==> src/rtl/pipelined_loop_controller_pkg.sv <==
// Shared types and constants for the pipelined loop controller.
// Holds the scheduler state encoding and the counter-width helper.
package pipelined_loop_controller_pkg;

    typedef enum logic [1:0] {
        IDLE  = 2'd0,
        ISSUE = 2'd1,
        DRAIN = 2'd2
    } state_t;

    localparam int DEFAULT_W = 32;

    // A modulo-n counter needs at least one bit even when n is 1.
    function automatic int cnt_width(input int n);
        return (n > 1) ? $clog2(n) : 1;
    endfunction

endpackage

==> src/rtl/pipelined_loop_controller_if.sv <==
// Handshake between the parent control FSM and the loop scheduler,
// plus the per-iteration signals the scheduler presents to the datapath.
interface pipelined_loop_controller_if #(
    parameter int W = pipelined_loop_controller_pkg::DEFAULT_W
);
    logic         start;
    logic         stall;
    logic         issue;
    logic [W-1:0] iter;
    logic         first_iter;
    logic         last_iter;
    logic         busy;
    logic         done;

    modport master (
        output start,
        output stall,
        input  issue,
        input  iter,
        input  first_iter,
        input  last_iter,
        input  busy,
        input  done
    );

    modport slave (
        input  start,
        input  stall,
        output issue,
        output iter,
        output first_iter,
        output last_iter,
        output busy,
        output done
    );
endinterface

==> src/rtl/pipelined_loop_controller_ii_tick_gen.sv <==
// Modulo-II counter with synchronous clear and enable; tick marks the
// cycles on which the counter sits at zero.
module pipelined_loop_controller_ii_tick_gen
    import pipelined_loop_controller_pkg::*;
#(
    parameter int II = 1
) (
    input  logic clk,
    input  logic rst,
    input  logic clear,
    input  logic enable,
    output logic tick
);
    localparam int            CW   = cnt_width(II);
    localparam logic [CW-1:0] LAST = CW'(II - 1);

    logic [CW-1:0] ii_cnt;

    if (II < 1) begin : g_bad_ii
        $error("II must be at least 1");
    end

    always_ff @(posedge clk) begin
        if (rst || clear) begin
            ii_cnt <= '0;
        end else if (enable) begin
            ii_cnt <= (ii_cnt == LAST) ? '0 : ii_cnt + 1'b1;
        end
    end

    assign tick = (ii_cnt == '0);

endmodule

==> src/rtl/pipelined_loop_controller.sv <==
// Scheduler for one pipelined loop: issues TRIP_COUNT iterations spaced II
// enabled cycles apart, then waits DEPTH enabled cycles before signalling done.
module pipelined_loop_controller
    import pipelined_loop_controller_pkg::*;
#(
    parameter int TRIP_COUNT = 8,
    parameter int II         = 1,
    parameter int DEPTH      = 3,
    parameter int W          = DEFAULT_W
) (
    input  logic                          clk,
    input  logic                          rst,
    pipelined_loop_controller_if.slave    bus
);
    localparam int            DW         = cnt_width(DEPTH);
    localparam logic [W-1:0]  LAST_ITER  = W'(TRIP_COUNT - 1);
    localparam logic [DW-1:0] LAST_DRAIN = DW'(DEPTH - 1);

    if (TRIP_COUNT < 1) begin : g_bad_trip
        $error("TRIP_COUNT must be at least 1");
    end
    if (DEPTH < 1) begin : g_bad_depth
        $error("DEPTH must be at least 1");
    end
    if (W < 31 && TRIP_COUNT > (1 << W)) begin : g_bad_width
        $error("TRIP_COUNT does not fit in W bits");
    end

    state_t        state;
    logic [W-1:0]  iter;
    logic [DW-1:0] drain_cnt;
    logic          busy_q;
    logic          tick;
    logic          in_issue;
    logic          in_drain;
    logic          issue_now;
    logic          last_now;
    logic          done_now;

    assign in_issue = (state == ISSUE);
    assign in_drain = (state == DRAIN);

    // Held at zero outside ISSUE so every run starts with an immediate issue.
    pipelined_loop_controller_ii_tick_gen #(
        .II (II)
    ) u_ii_tick_gen (
        .clk    (clk),
        .rst    (rst),
        .clear  (!in_issue),
        .enable (in_issue && !bus.stall),
        .tick   (tick)
    );

    assign issue_now = in_issue && tick && !bus.stall;
    assign last_now  = issue_now && (iter == LAST_ITER);
    assign done_now  = in_drain && (drain_cnt == LAST_DRAIN) && !bus.stall;

    always_ff @(posedge clk) begin
        if (rst) begin
            state     <= IDLE;
            iter      <= '0;
            drain_cnt <= '0;
            busy_q    <= 1'b0;
        end else begin
            case (state)
                IDLE: begin
                    if (bus.start) begin
                        state  <= ISSUE;
                        iter   <= '0;
                        busy_q <= 1'b1;
                    end
                end
                ISSUE: begin
                    if (last_now) begin
                        state     <= DRAIN;
                        iter      <= '0;
                        drain_cnt <= '0;
                    end else if (issue_now) begin
                        iter <= iter + 1'b1;
                    end
                end
                DRAIN: begin
                    if (done_now) begin
                        state     <= IDLE;
                        drain_cnt <= '0;
                        busy_q    <= 1'b0;
                    end else if (!bus.stall) begin
                        drain_cnt <= drain_cnt + 1'b1;
                    end
                end
                default: begin
                    state  <= IDLE;
                    busy_q <= 1'b0;
                end
            endcase
        end
    end

    assign bus.issue      = issue_now;
    assign bus.iter       = iter;
    assign bus.first_iter = issue_now && (iter == '0);
    assign bus.last_iter  = last_now;
    assign bus.busy       = busy_q;
    assign bus.done       = done_now;

endmodule

==> src/flat_wrapper.sv <==
// flat-port wrapper written by rule: the top's interface ports become plain ports
module pipelined_loop_controller_flat import pipelined_loop_controller_pkg::*;
#(
    parameter int TRIP_COUNT = 8,
    parameter int II         = 1,
    parameter int DEPTH      = 3,
    parameter int W          = DEFAULT_W
)
  (clk, rst, bus_start, bus_stall, bus_issue, bus_iter, bus_first_iter, bus_last_iter, bus_busy, bus_done);
  pipelined_loop_controller_if #(.W(W)) bus_i ();
  input  logic clk;
  input  logic rst;
  input wire logic [$bits(bus_i.start)-1:0] bus_start;
  input wire logic [$bits(bus_i.stall)-1:0] bus_stall;
  output wire logic [$bits(bus_i.issue)-1:0] bus_issue;
  output wire logic [$bits(bus_i.iter)-1:0] bus_iter;
  output wire logic [$bits(bus_i.first_iter)-1:0] bus_first_iter;
  output wire logic [$bits(bus_i.last_iter)-1:0] bus_last_iter;
  output wire logic [$bits(bus_i.busy)-1:0] bus_busy;
  output wire logic [$bits(bus_i.done)-1:0] bus_done;
  assign bus_i.start = bus_start;
  assign bus_i.stall = bus_stall;
  assign bus_issue = bus_i.issue;
  assign bus_iter = bus_i.iter;
  assign bus_first_iter = bus_i.first_iter;
  assign bus_last_iter = bus_i.last_iter;
  assign bus_busy = bus_i.busy;
  assign bus_done = bus_i.done;
  pipelined_loop_controller #(.TRIP_COUNT(TRIP_COUNT), .II(II), .DEPTH(DEPTH), .W(W)) u_core (.clk(clk), .rst(rst), .bus(bus_i));
endmodule
==> config.mk <==
export PLATFORM = ihp-sg13g2
export DESIGN_NAME = pipelined_loop_controller_flat
export DESIGN_NICKNAME = d
export VERILOG_FILES = /design/src/rtl/pipelined_loop_controller_pkg.sv /design/src/rtl/pipelined_loop_controller_if.sv /design/src/rtl/pipelined_loop_controller_ii_tick_gen.sv /design/src/rtl/pipelined_loop_controller.sv /design/src/flat_wrapper.sv
export SDC_FILE = /design/constraint.sdc
export NUM_CORES = 1
export LEC_CHECK = 0
export ABC_CLOCK_PERIOD_IN_PS = 1300
export BUFFER_PORTS_ARGS = -buffer_cell sg13g2_buf_2
export CORE_ASPECT_RATIO = 0.8
export CORE_MARGIN = 24
export CORE_UTILIZATION = 54
export CTS_CLUSTER_DIAMETER = 30
export DETAILED_ROUTE_END_ITERATION = 16
export PLACE_DENSITY = 0.79
export SLEW_MARGIN = 30
export SYNTH_ARGS = -nofsm -noshare
export SYNTH_HDL_FRONTEND = slang
export SYNTH_HIERARCHICAL = 1
export SYNTH_SLANG_ARGS = --single-unit
==> constraint.sdc <==
create_clock -name clk -period 1.3 [get_ports clk]
set_input_delay 0.39 -clock clk [delete_from_list [all_inputs] [get_ports clk]]
set_output_delay 0.39 -clock clk [all_outputs]
set_load 0.01 [all_outputs]
; Word level (Yosys, flattened, before mapping)
; Index checks and enable logic that the tools add are counted.
[totals]
ff_bits = 38
latchBits = 0
mem_bits_rw = 0
mem_bits_ro = 0
in_bits = 4
out_inout_bits = 37
n_memories = 0
[op_classes]
addsub = 3
n_mul = 0
n_div = 0
n_lt_le_gt_ge = 0
n_eq_ne = 9
shift = 0
n_mux = 16
bitwise_logic = 2
reduce_logical = 18
[ops]
columns = cell, n
row1 = 32-bit two-way mux, 3
row2 = 32-bit one-hot mux with 2 select lines, 1
row3 = "32-bit by 1-bit adder with 32-bit output, second input constant", 1
row4 = "32-bit by 3-bit == test with 1-bit output, second input constant", 1
row5 = 32-bit logical NOT, 1
row6 = 2-bit two-way mux, 6
row7 = 3-bit AND reduction, 4
row8 = 1-bit logical AND, 7
row9 = "2-bit != test, second input constant", 3
row10 = "3-bit != test, second input constant", 2
row11 = 2-bit one-hot mux with 3 select lines, 1
row12 = "2-bit == test, second input constant", 2
row13 = 2-bit one-hot mux with 2 select lines, 1
row14 = 2-bit nonzero test, 2
row15 = 1-bit two-way mux, 3
row16 = 1-bit one-hot mux with 3 select lines, 1
row17 = "2-bit by 1-bit adder with 2-bit output, second input constant", 1
row18 = "2-bit by 1-bit == test with 1-bit output, second input constant", 1
row19 = 1-bit logical NOT, 2
row20 = 2-bit logical NOT, 1
row21 = 1-bit NOT, 2
row22 = "1-bit adder, second input constant", 1
row23 = 1-bit logical OR, 1

; Longest topological paths before layout
; Gate-level depths: netlist (run 1).
[logic_depth]
word_depth = 6
depth_mapped = 7

; By module
; The synthesis (run 1) kept the hierarchy.
[by_module_without_submodules]
columns = mod, instances, cells_per_inst, area_per_inst_um2, seq_area_each_um2
row1 = pipelined_loop_controller, 1, 241, 3810.2, 1812.6
row2 = pipelined_loop_controller_ii_tick_gen, 1, 2, 14.5, 0.0

; Worst setup path before layout (run 1)
; OpenSTA, ideal clock, no wires.
[synth_timing]
path_type = in2out
start = input bus_stall
end = output bus_first_iter
arrival_time_ps = 922
t_required_ps = 910
slack_ps = -12
stages = 5
n_path_buf = 0
path_cell_list = nor2b_1 > nand2_1 > nor2_1 > nand2_1 > nor4_1
[synth_between]
elab_chain_cells = 3
[synth_lines]
columns = element, line_no
row1 = from (decl), flat_wrapper.sv:14  ; input wire logic [$bits(bus_i.stall)-1:0] bus_stall;
row2 = 1-bit logical NOT, pipelined_loop_controller.sv:54  ; assign issue_now = in_issue && tick && !bus.stall;
row3 = 1-bit logical AND, pipelined_loop_controller.sv:54
row4 = 1-bit logical AND, pipelined_loop_controller.sv:101  ; assign bus.first_iter = issue_now && (iter == '0);
row5 = to (decl), flat_wrapper.sv:17  ; output wire logic [$bits(bus_i.first_iter)-1:0] bus_first_iter;
; Every way passes these cells.

; Worst setup path in the final report (run 1)
[layout_timing]
start = register u_core.iter[10] (netlist: u_core/bus.iter[10])
end = output bus_last_iter
[layout_between]
elab_chain_cells = 2
[layout_lines]
columns = element, line_no
row1 = from (decl), pipelined_loop_controller.sv:30  ; logic [W-1:0] iter;
row2 = from (signal assigned), pipelined_loop_controller.sv:79  ; iter <= iter + 1'b1;
row3 = 32-bit by 3-bit == test with 1-bit output, pipelined_loop_controller.sv:55  ; assign last_now = issue_now && (iter == LAST_ITER);
row4 = 1-bit logical AND, pipelined_loop_controller.sv:55
row5 = to (decl), flat_wrapper.sv:18  ; output wire logic [$bits(bus_i.last_iter)-1:0] bus_last_iter;
; Every way passes these cells.

==> results of run 1 <==
[per-layer routing]
metal / routed length, um / up-vias / GRT usage, %
Metal5: 35 / - / 0
Metal4: 452 / 10 / 0.233
Metal3: 3740 / 112 / 10.9
Metal2: 4680 / 1038 / 17.4
Metal1: - / 1178 / -
[where the power goes]
group	switching [uW]	internal, uW
Combinational	65.2	41.5
Sequential	2.96	1540
Clock	274	260
[how the worst min path moves through the flow]
stage	slack [ns]	cells after the start	end	startpoint
after floorplan	0.29	2	u_core/drain_cnt[1]	u_core/drain_cnt[0]
after global placement	0.30	2	u_core/drain_cnt[1]	u_core/drain_cnt[0]
after detailed placement	0.32	2	u_core/drain_cnt[1]	u_core/drain_cnt[0]
after CTS	0.32	2	u_core/drain_cnt[1]	u_core/drain_cnt[0]
after global routing	0.35	2	u_core/drain_cnt[1]	u_core/drain_cnt[0]
final	0.32	2	u_core/drain_cnt[1]	u_core/drain_cnt[0]
[state kept, by name, indices dropped and copies added (netlist names)]
signal	flops
u_core/state	2
u_core/drain_cnt	2
u_core/bus.busy	1
u_core/bus.iter	32
[worst max-delay path, cell delays in order, from the launching register on]
cell	delay (ns)
dfrbpq_2	0.19
nor4_2	0.17
nand4_1	0.22
buf_1	0.12
or3_1	0.17
inv_2	0.05
buf_8	0.07
[final cells by class]
cell class	instances	area, um2
Clock buffer	9	131
Clock inverter	3	16.3
Fill cell	302	1400
Inverter	10	56.2
Multi-Input combinational cell	183	1910
Sequential cell	37	1820
Tie cell	38	276
Timing Repair Buffer	125	1120
[metrics by stage]
stage               worst slack (ns)  utilization [%]  TNS, ns  hold slack, ns
floorplan                    0.00812                -        0           0.289
global placement             -0.0823             74.0   -0.764           0.298
detailed placement            -0.115             74.0    -1.51           0.320
CTS                           -0.265             77.6   -0.573           0.324
global route                  -0.377             79.2    -2.25           0.352
finish                        -0.308             79.2   -0.707           0.323
[what timing repair did]
action                     in CTS  in global routing
setup endpoints to repair      17                 23
setup buffers                   2                  9
pin swaps                      11                  8
gates resized for setup        17                  8
==> flow_summary_export.csv, run 1 <==
group,metric,value,unit
pwr,p_leak,0.118,uW
die,dieArea,17500,um2
placement,routabilityCongestion,0.510,
grt,grt_max_degree,9,
worst_setup_path,crit_type,"reg -> out",
layout,final_cell_mix,"buf_1 (66), buf_2 (50), tiehi (38)",
layout,final_layout_size_suffix_gt1_share,21.5,%
clock_network,htree_levels,3,
grt,grt_pass1_wl,13800,um
grt,grt_pass1_vias,2239,
placement,place_inst,382,
timing,period_share,124,%
route,drcViolationCount,0,
route,ant_nets,0,
logic_synthesis,syn_avg_cell_area,15.8,um2
placement,numPortBuffers,40,
worst_setup_path,startpoint_type,"register",
timing,final-setup-viol-count,10,
worst_setup_path,rrSetupSlack,-0.06,ns
route,viasPerCell,5.77,
grt,gr-total-overflow,0,
outcome,status,"finished with violations",
worst_setup_path,r2r_end,"u_core/bus.iter[18]",
worst_setup_path,crit_path_max_fanout,2,
layout,syn_to_final_growth,39.5,%
timing,grt_setup_unrepaired,"true",
clock_network,clk_latency,0.23,ns
run,drv_cap,0,
clock_network,cts-root-buf,"buf_4",
clock_network,cts.path.max_buffers,2,
route,drt_iter0_markers,131,
logic_synthesis,syn_area,3820,um2
timing,worstMarginPinSlew,0.207,ns
clock_network,cts_made_buffers,9,
clock_network,cts_hold_buf,0,
layout,nNetsFinal,408,
worst_setup_path,cp.required,0.91,ns
hold_path,hold_path.class,"reg -> reg",
timing,fanout_violations,0,
clock_network,clkTransAtPathRegs,0.04,ns
worst_setup_path,crit_path_end,"bus_last_iter",
pwr,peakVddDrop,4.68,mV
logic_synthesis,ys.warnings.count,5,
pwr,finalPower,2190,uW
timing,skew,0.00282,ns
timing,hold_viol_final,0,
route,wl_per_cell,22.0,um
timing,slew_viol_final,0,
timing,setup_ws,-0.308,ns
layout,final_area,5330,um2
route,via_count,2338,
die,design.core.area,6720,um2
route,dr.pass1.iters,4,
die,rows,19,
layout,mostFrequentLayoutCell,"buf_1",
logic_synthesis,syn_inst,242,
worst_setup_path,cp.arrival,1.22,ns
clock_network,cts_sinks,37,
clock_network,cts_tree,"done",
layout,stdcell_count,405,
layout,diodes,0,
worst_setup_path,r2r-start,"u_core/bus.iter[6]",
placement,hpwlAfterDp,6900,um
die,die_h,123,um
pwr,power.density,411,nW/um2
worst_setup_path,cp-end-kind,"primary output",
worst_setup_path,crit_path_start,"u_core/bus.iter[10]",
die,initial_utilization,56.8,%
placement,placed_area,4970,um2
die,nWellTaps,0,
die,io_pins,41,
die,fp.dieW,142,um
grt,grt_use_total,6.97,%
route,drt_wl_total,8910,um
worst_setup_path,r2r_cells,8,
timing,layout_min_cycle_time,1.61,ns
outcome,violations,"negative setup slack",
timing,relSlewSlack,91.8,%
grt,antenna_found_initial,0,
timing,fmax,622,MHz
No activity file was read; power rests on OpenSTA's default activity.
==> run 2: changes to the inputs <==
- SETUP_SLACK_MARGIN: unset -> 0.1
==> flow_summary_export.csv, run 2 (synthesized netlist as in run 1, its figures left out) <==
group,metric,value,unit
pwr,combinationalPowerShare,7.0,%
grt,gr-total-overflow,0,
grt,grt_use_total,7.13,%
pwr,swShare,16.4,%
worst_setup_path,crit_type,"reg -> out",
timing,final-setup-viol-count,23,
route,drt_iter0_markers,211,
placement,numPortBuffers,40,
layout,mostFrequentLayoutCell,"buf_1",
clock_network,clk_latency,0.24,ns
layout,top_regs,"u_core/bus.iter (32), u_core/drain_cnt (2), u_core/state (2)",
layout,final_cell_mix,"buf_1 (83), buf_2 (53), tiehi (38)",
layout,regArea,1830,um2
timing,layout_min_cycle_time,1.69,ns
grt,antenna_found_initial,0,
placement,placed_area,5060,um2
pwr,peakVddDrop,4.50,mV
layout,final_area,5890,um2
placement,routabilityCongestion,0.520,
worst_setup_path,crit_path_top_delay_cell,"nand4_1",
pwr,p_int,1910,uW
layout,top_register,"u_core/bus.iter",
worst_setup_path,cp.arrival,1.30,ns
clock_network,clkTransAtPathRegs,0.04,ns
clock_network,cts_made_buffers,9,
worst_setup_path,crit_family,"simple AND/OR/NAND/NOR gates",
grt,metal2_usage,18.9,%
timing,grt_setup_unrepaired,"true",
timing,fmax,593,MHz
outcome,violations,"negative setup slack",
timing,relSlewSlack,90.6,%
grt,grt_max_degree,9,
die,fp.dieW,142,um
clock_network,cts_hold_buf,0,
grt,grt_pass1_wl,14100,um
run,drv_cap,0,
clock_network,htree_levels,3,
worst_setup_path,crit_top_cell,"nor4_2",
die,io_pins,41,
grt,busiest_layer,"Metal2",
die,dieArea,17500,um2
worst_setup_path,crit_path_max_fanout,2,
die,design.core.area,6720,um2
route,drt_wl_total,10600,um
pwr,clockPowerShare,25.2,%
placement,hpwlAfterDp,6830,um
route,wl_per_cell,24.4,um
worst_setup_path,cp-end-kind,"primary output",
grt,use_metal4,0,%
clock_network,cts-root-buf,"buf_4",
pwr,p_leak,0.105,uW
layout,final_layout_size_suffix_gt1_share,27.5,%
pwr,power.density,388,nW/um2
timing,fanout_violations,0,
route,ant_nets,0,
grt,metal3_usage,10.5,%
route,via_count,2569,
timing,worstMarginPinSlew,0.235,ns
layout,largest_reg_flops,32,
layout,syn_to_final_growth,54.2,%
timing,finalSetupTns,-2.32,ns
die,nWellTaps,0,
timing,slew_viol_final,0,
worst_setup_path,max_stage_delay,0.22,ns
clock_network,cts_sinks,37,
die,die_h,123,um
grt,grt_pass1_vias,2256,
timing,hold_viol_final,0,
timing,skew,0.0124,ns
layout,diodes,0,
worst_setup_path,crit_buf_inv,2,
worst_setup_path,crit_chain,"nor4_2 > nand4_1 > buf_1 > nor2_2 > nand2_2 > nor4_2 > buf_2",
pwr,p_switching,375,uW
die,initial_utilization,56.8,%
layout,multi_input_area,1970,um2
clock_network,cts.path.max_buffers,2,
layout,num-fill-cells,217,
timing,period_share,130,%
route,viasPerCell,5.89,
timing,setup_ws,-0.386,ns
die,rows,19,
hold_path,hold_path.class,"reg -> reg",
layout,nNetsFinal,436,
clock_network,cts_tree,"done",
pwr,power_frac_seq,67.8,%
route,drcViolationCount,0,
route,dr.pass1.iters,4,
outcome,status,"finished with violations",
worst_setup_path,cp.required,0.91,ns
worst_setup_path,startpoint_type,"register",
-- run 2: cell types whose count changed in the layout (fill, tap and decap cells not counted), sizes merged --
| cell | before | now |
|---|---|---|
| buf | 134 | 165 |
-- run 2: worst paths after layout --
| path | startpoint | endpoint | slack [ns] | cells past startpoint |
|---|---|---|---|---|
| setup reg to reg | u_core/bus.iter[10] | u_core/bus.iter[27] | -0.12 | 10 |
| setup / recovery | u_core/bus.iter[10] | bus_first_iter | -0.39 | 7 |
| hold / removal | u_core/bus.busy | u_core/bus.busy | 0.33 | 2 |
| hold reg to reg | u_core/bus.busy | u_core/bus.busy | 0.33 | 2 |
-- run 2: what timing repair did --
item	4_1_cts	5_1_grt
setup endpoints to repair	30	36
pin swaps	19	21
setup buffers	10	24
resized for setup	35	25
-- run 2: power by group through the flow --
stage | clock network (uW) | registers [uW] | logic, uW
after global placement | 0 | 1560 | 110
after floorplan | 0 | 1570 | 54.4
after CTS | 580 | 1550 | 121
after detailed placement | 0 | 1560 | 111
after global routing | 629 | 1550 | 173
final | 575 | 1550 | 160
-- run 2: layout make-up --
class | count | share of cell area, %
multi-input combinational | 183 | 33.5
sequential | 37 | 31.1
timing repair buffer | 153 | 26.6
tie | 38 | 4.68
clock buffer | 12 | 2.59
inverter | 10 | 1.17
clock inverter | 3 | 0.277
-- run 2: metal layers --
layer	routed length, um	share of wire (%)	up-vias
Metal1	-	-	1237
Metal2	5420	51	1152
Metal3	4280	40	175
Metal4	900	8.5	5
Metal5	23	0.22	-
-- run 2: metrics by stage --
step                      std cells  utilization (%)  setup WS [ns]  total power (uW)  hold WS [ns]
final                           436             87.6         -0.386              2280         0.329
after global routing            436             87.6         -0.490              2350         0.359
after CTS                       412             82.1         -0.291              2250         0.330
after detailed placement        387             75.2         -0.122              1680         0.319
after global placement          387             75.2         -0.111              1670         0.309
after floorplan                 278                -         0.0629              1620         0.289
-- run 2: worst min-delay path: stages (launching register included) --
cell and delay (ns):
dfrbpq_1 0.19, nand2b_1 0.05, a21oi_1 0.06
==> run 3: changes to the inputs <==
- MAX_ROUTING_LAYER: unset -> Metal4
- SKIP_CTS_REPAIR_TIMING: unset -> 1
==> flow_summary_export.csv, run 3 (synthesized netlist as in run 1, its figures left out) <==
group,metric,value,unit
worst_setup_path,crit_path_max_fanout,2,
worst_setup_path,crit_top_cell,"nor4_2",
layout,syn_to_final_growth,48.9,%
timing,fmax,623,MHz
grt,grt_max_degree,9,
placement,hpwlAfterDp,6830,um
pwr,clockPowerShare,25.4,%
clock_network,cts-root-buf,"buf_4",
worst_setup_path,cp-end-kind,"primary output",
pwr,swShare,16.1,%
layout,final_area,5680,um2
route,viasPerCell,5.60,
worst_setup_path,crit_chain,"nor4_2 > nand4_1 > nor2_2 > nand2_2 > nor4_2 > buf_2",
worst_setup_path,r2r-start,"u_core/bus.iter[6]",
clock_network,clk_latency,0.23,ns
worst_setup_path,crit_family,"simple AND/OR/NAND/NOR gates",
layout,final_layout_size_suffix_gt1_share,28.4,%
route,via_count,2325,
timing,setup_ws,-0.305,ns
placement,placed_area,5060,um2
timing,worstMarginPinSlew,0.218,ns
pwr,power.density,397,nW/um2
die,dieArea,17500,um2
route,wl_per_cell,22.0,um
timing,finalSetupTns,-1.56,ns
worst_setup_path,crit_path_end,"bus_first_iter",
worst_setup_path,cp_num_cells,6,
die,initial_utilization,56.8,%
outcome,status,"finished with violations",
hold_path,hold_path.class,"reg -> reg",
placement,numPortBuffers,40,
timing,grt_setup_unrepaired,"true",
timing,relSlewSlack,91.3,%
pwr,p_switching,364,uW
layout,top_register,"u_core/bus.iter",
die,rows,19,
pwr,finalPower,2260,uW
worst_setup_path,r2r_cells,8,
layout,diodes,0,
die,die_h,123,um
pwr,peakVddDrop,4.99,mV
clock_network,clkTransAtPathRegs,0.05,ns
worst_setup_path,crit_path_start,"u_core/bus.iter[4]",
clock_network,cts_sinks,37,
grt,antenna_found_initial,0,
worst_setup_path,crit_type,"reg -> out",
placement,routabilityCongestion,0.624,
pwr,p_leak,0.109,uW
timing,final-setup-viol-count,17,
route,drt_wl_total,9150,um
timing,fanout_violations,0,
clock_network,cts_tree,"done",
timing,layout_min_cycle_time,1.61,ns
die,nWellTaps,0,
worst_setup_path,crit_buf_inv,1,
route,drt_iter0_markers,195,
route,dr.pass1.iters,5,
layout,nNetsFinal,415,
die,design.core.area,6720,um2
die,io_pins,41,
clock_network,htree_levels,3,
layout,mostFrequentLayoutCell,"buf_1",
clock_network,cts.path.max_buffers,2,
pwr,p_int,1890,uW
worst_setup_path,cp.required,0.91,ns
clock_network,cts_made_buffers,9,
grt,gr-total-overflow,0,
layout,num-fill-cells,256,
timing,hold_viol_final,0,
worst_setup_path,cp.arrival,1.22,ns
layout,fin_util,84.5,%
layout,top_regs,"u_core/bus.iter (32), u_core/drain_cnt (2), u_core/state (2)",
outcome,violations,"negative setup slack",
worst_setup_path,rrSetupSlack,-0.10,ns
pwr,power_frac_seq,68.5,%
die,fp.dieW,142,um
route,drcViolationCount,0,
route,ant_nets,0,
worst_setup_path,startpoint_type,"register",
grt,grt_pass1_vias,2201,
grt,grt_pass1_wl,13300,um
worst_setup_path,max_stage_delay,0.23,ns
pwr,combinationalPowerShare,6.1,%
timing,skew,0.00690,ns
worst_setup_path,crit_path_top_delay_cell,"nand4_1",
worst_setup_path,r2r_end,"u_core/bus.iter[20]",
timing,slew_viol_final,0,
timing,period_share,123,%
layout,final_cell_mix,"buf_1 (65), buf_2 (51), tiehi (38)",
grt,grt_use_total,9.23,%
layout,largest_reg_flops,32,
run,drv_cap,0,
-- run 3: cell count changes in the layout (fill, tap and decap cells not counted), sizes merged --
cell	previous run	this run
buf	165	144
-- run 3: stage by stage --
step | setup slack, ns | std cells | hold WS [ns]
finish | -0.305 | 415 | 0.324
global route | -0.394 | 415 | 0.357
CTS | -0.384 | 402 | 0.331
detailed placement | -0.122 | 387 | 0.319
global placement | -0.111 | 387 | 0.309
floorplan | 0.0629 | 278 | 0.289
-- run 3: worst min path at each step --
stage	start	end	slack, ns	cells past startpoint
floorplan	u_core/drain_cnt[0]	u_core/drain_cnt[1]	0.29	2
global placement	u_core/drain_cnt[1]	u_core/drain_cnt[1]	0.31	2
detailed placement	u_core/bus.busy	u_core/bus.busy	0.32	2
CTS	u_core/bus.busy	u_core/bus.busy	0.33	2
global route	u_core/bus.busy	u_core/bus.busy	0.36	2
finish	u_core/drain_cnt[0]	u_core/drain_cnt[1]	0.32	2
-- run 3: power groups by stage --
stage	Combinational (uW)	Sequential, uW	Clock, uW
after detailed placement	111	1560	0
after floorplan	54.4	1570	0
after global placement	110	1560	0
after CTS	111	1540	580
after global routing	150	1550	626
final	139	1550	573
-- run 3: area by class of cell --
| cell class | count | area, um2 | share of cell area, % |
|---|---|---|---|
| clock buffers | 12 | 152 | 2.68 |
| inverters | 10 | 68.9 | 1.21 |
| tie cells | 38 | 276 | 4.85 |
| multi-input cells | 183 | 1970 | 34.7 |
| repair buffers | 132 | 1360 | 24.0 |
| flip-flops and latches | 37 | 1830 | 32.2 |
| clock inverters | 3 | 16.3 | 0.287 |
-- run 3: layer usage --
| metal | up-vias | routed length [um] | track usage, % |
|---|---|---|---|
| Metal1 | 1198 | - | - |
| Metal2 | 1057 | 5050 | 16.8 |
| Metal3 | 70 | 3760 | 10.6 |
| Metal4 | 0 | 338 | 0 |
| Metal5 | - | 0 | - |
-- run 3: tightest hold or removal path: stages (launching register included) --
cell and delay, ns:
dfrbpq_1 0.20, nand2_1 0.04, a21oi_1 0.06
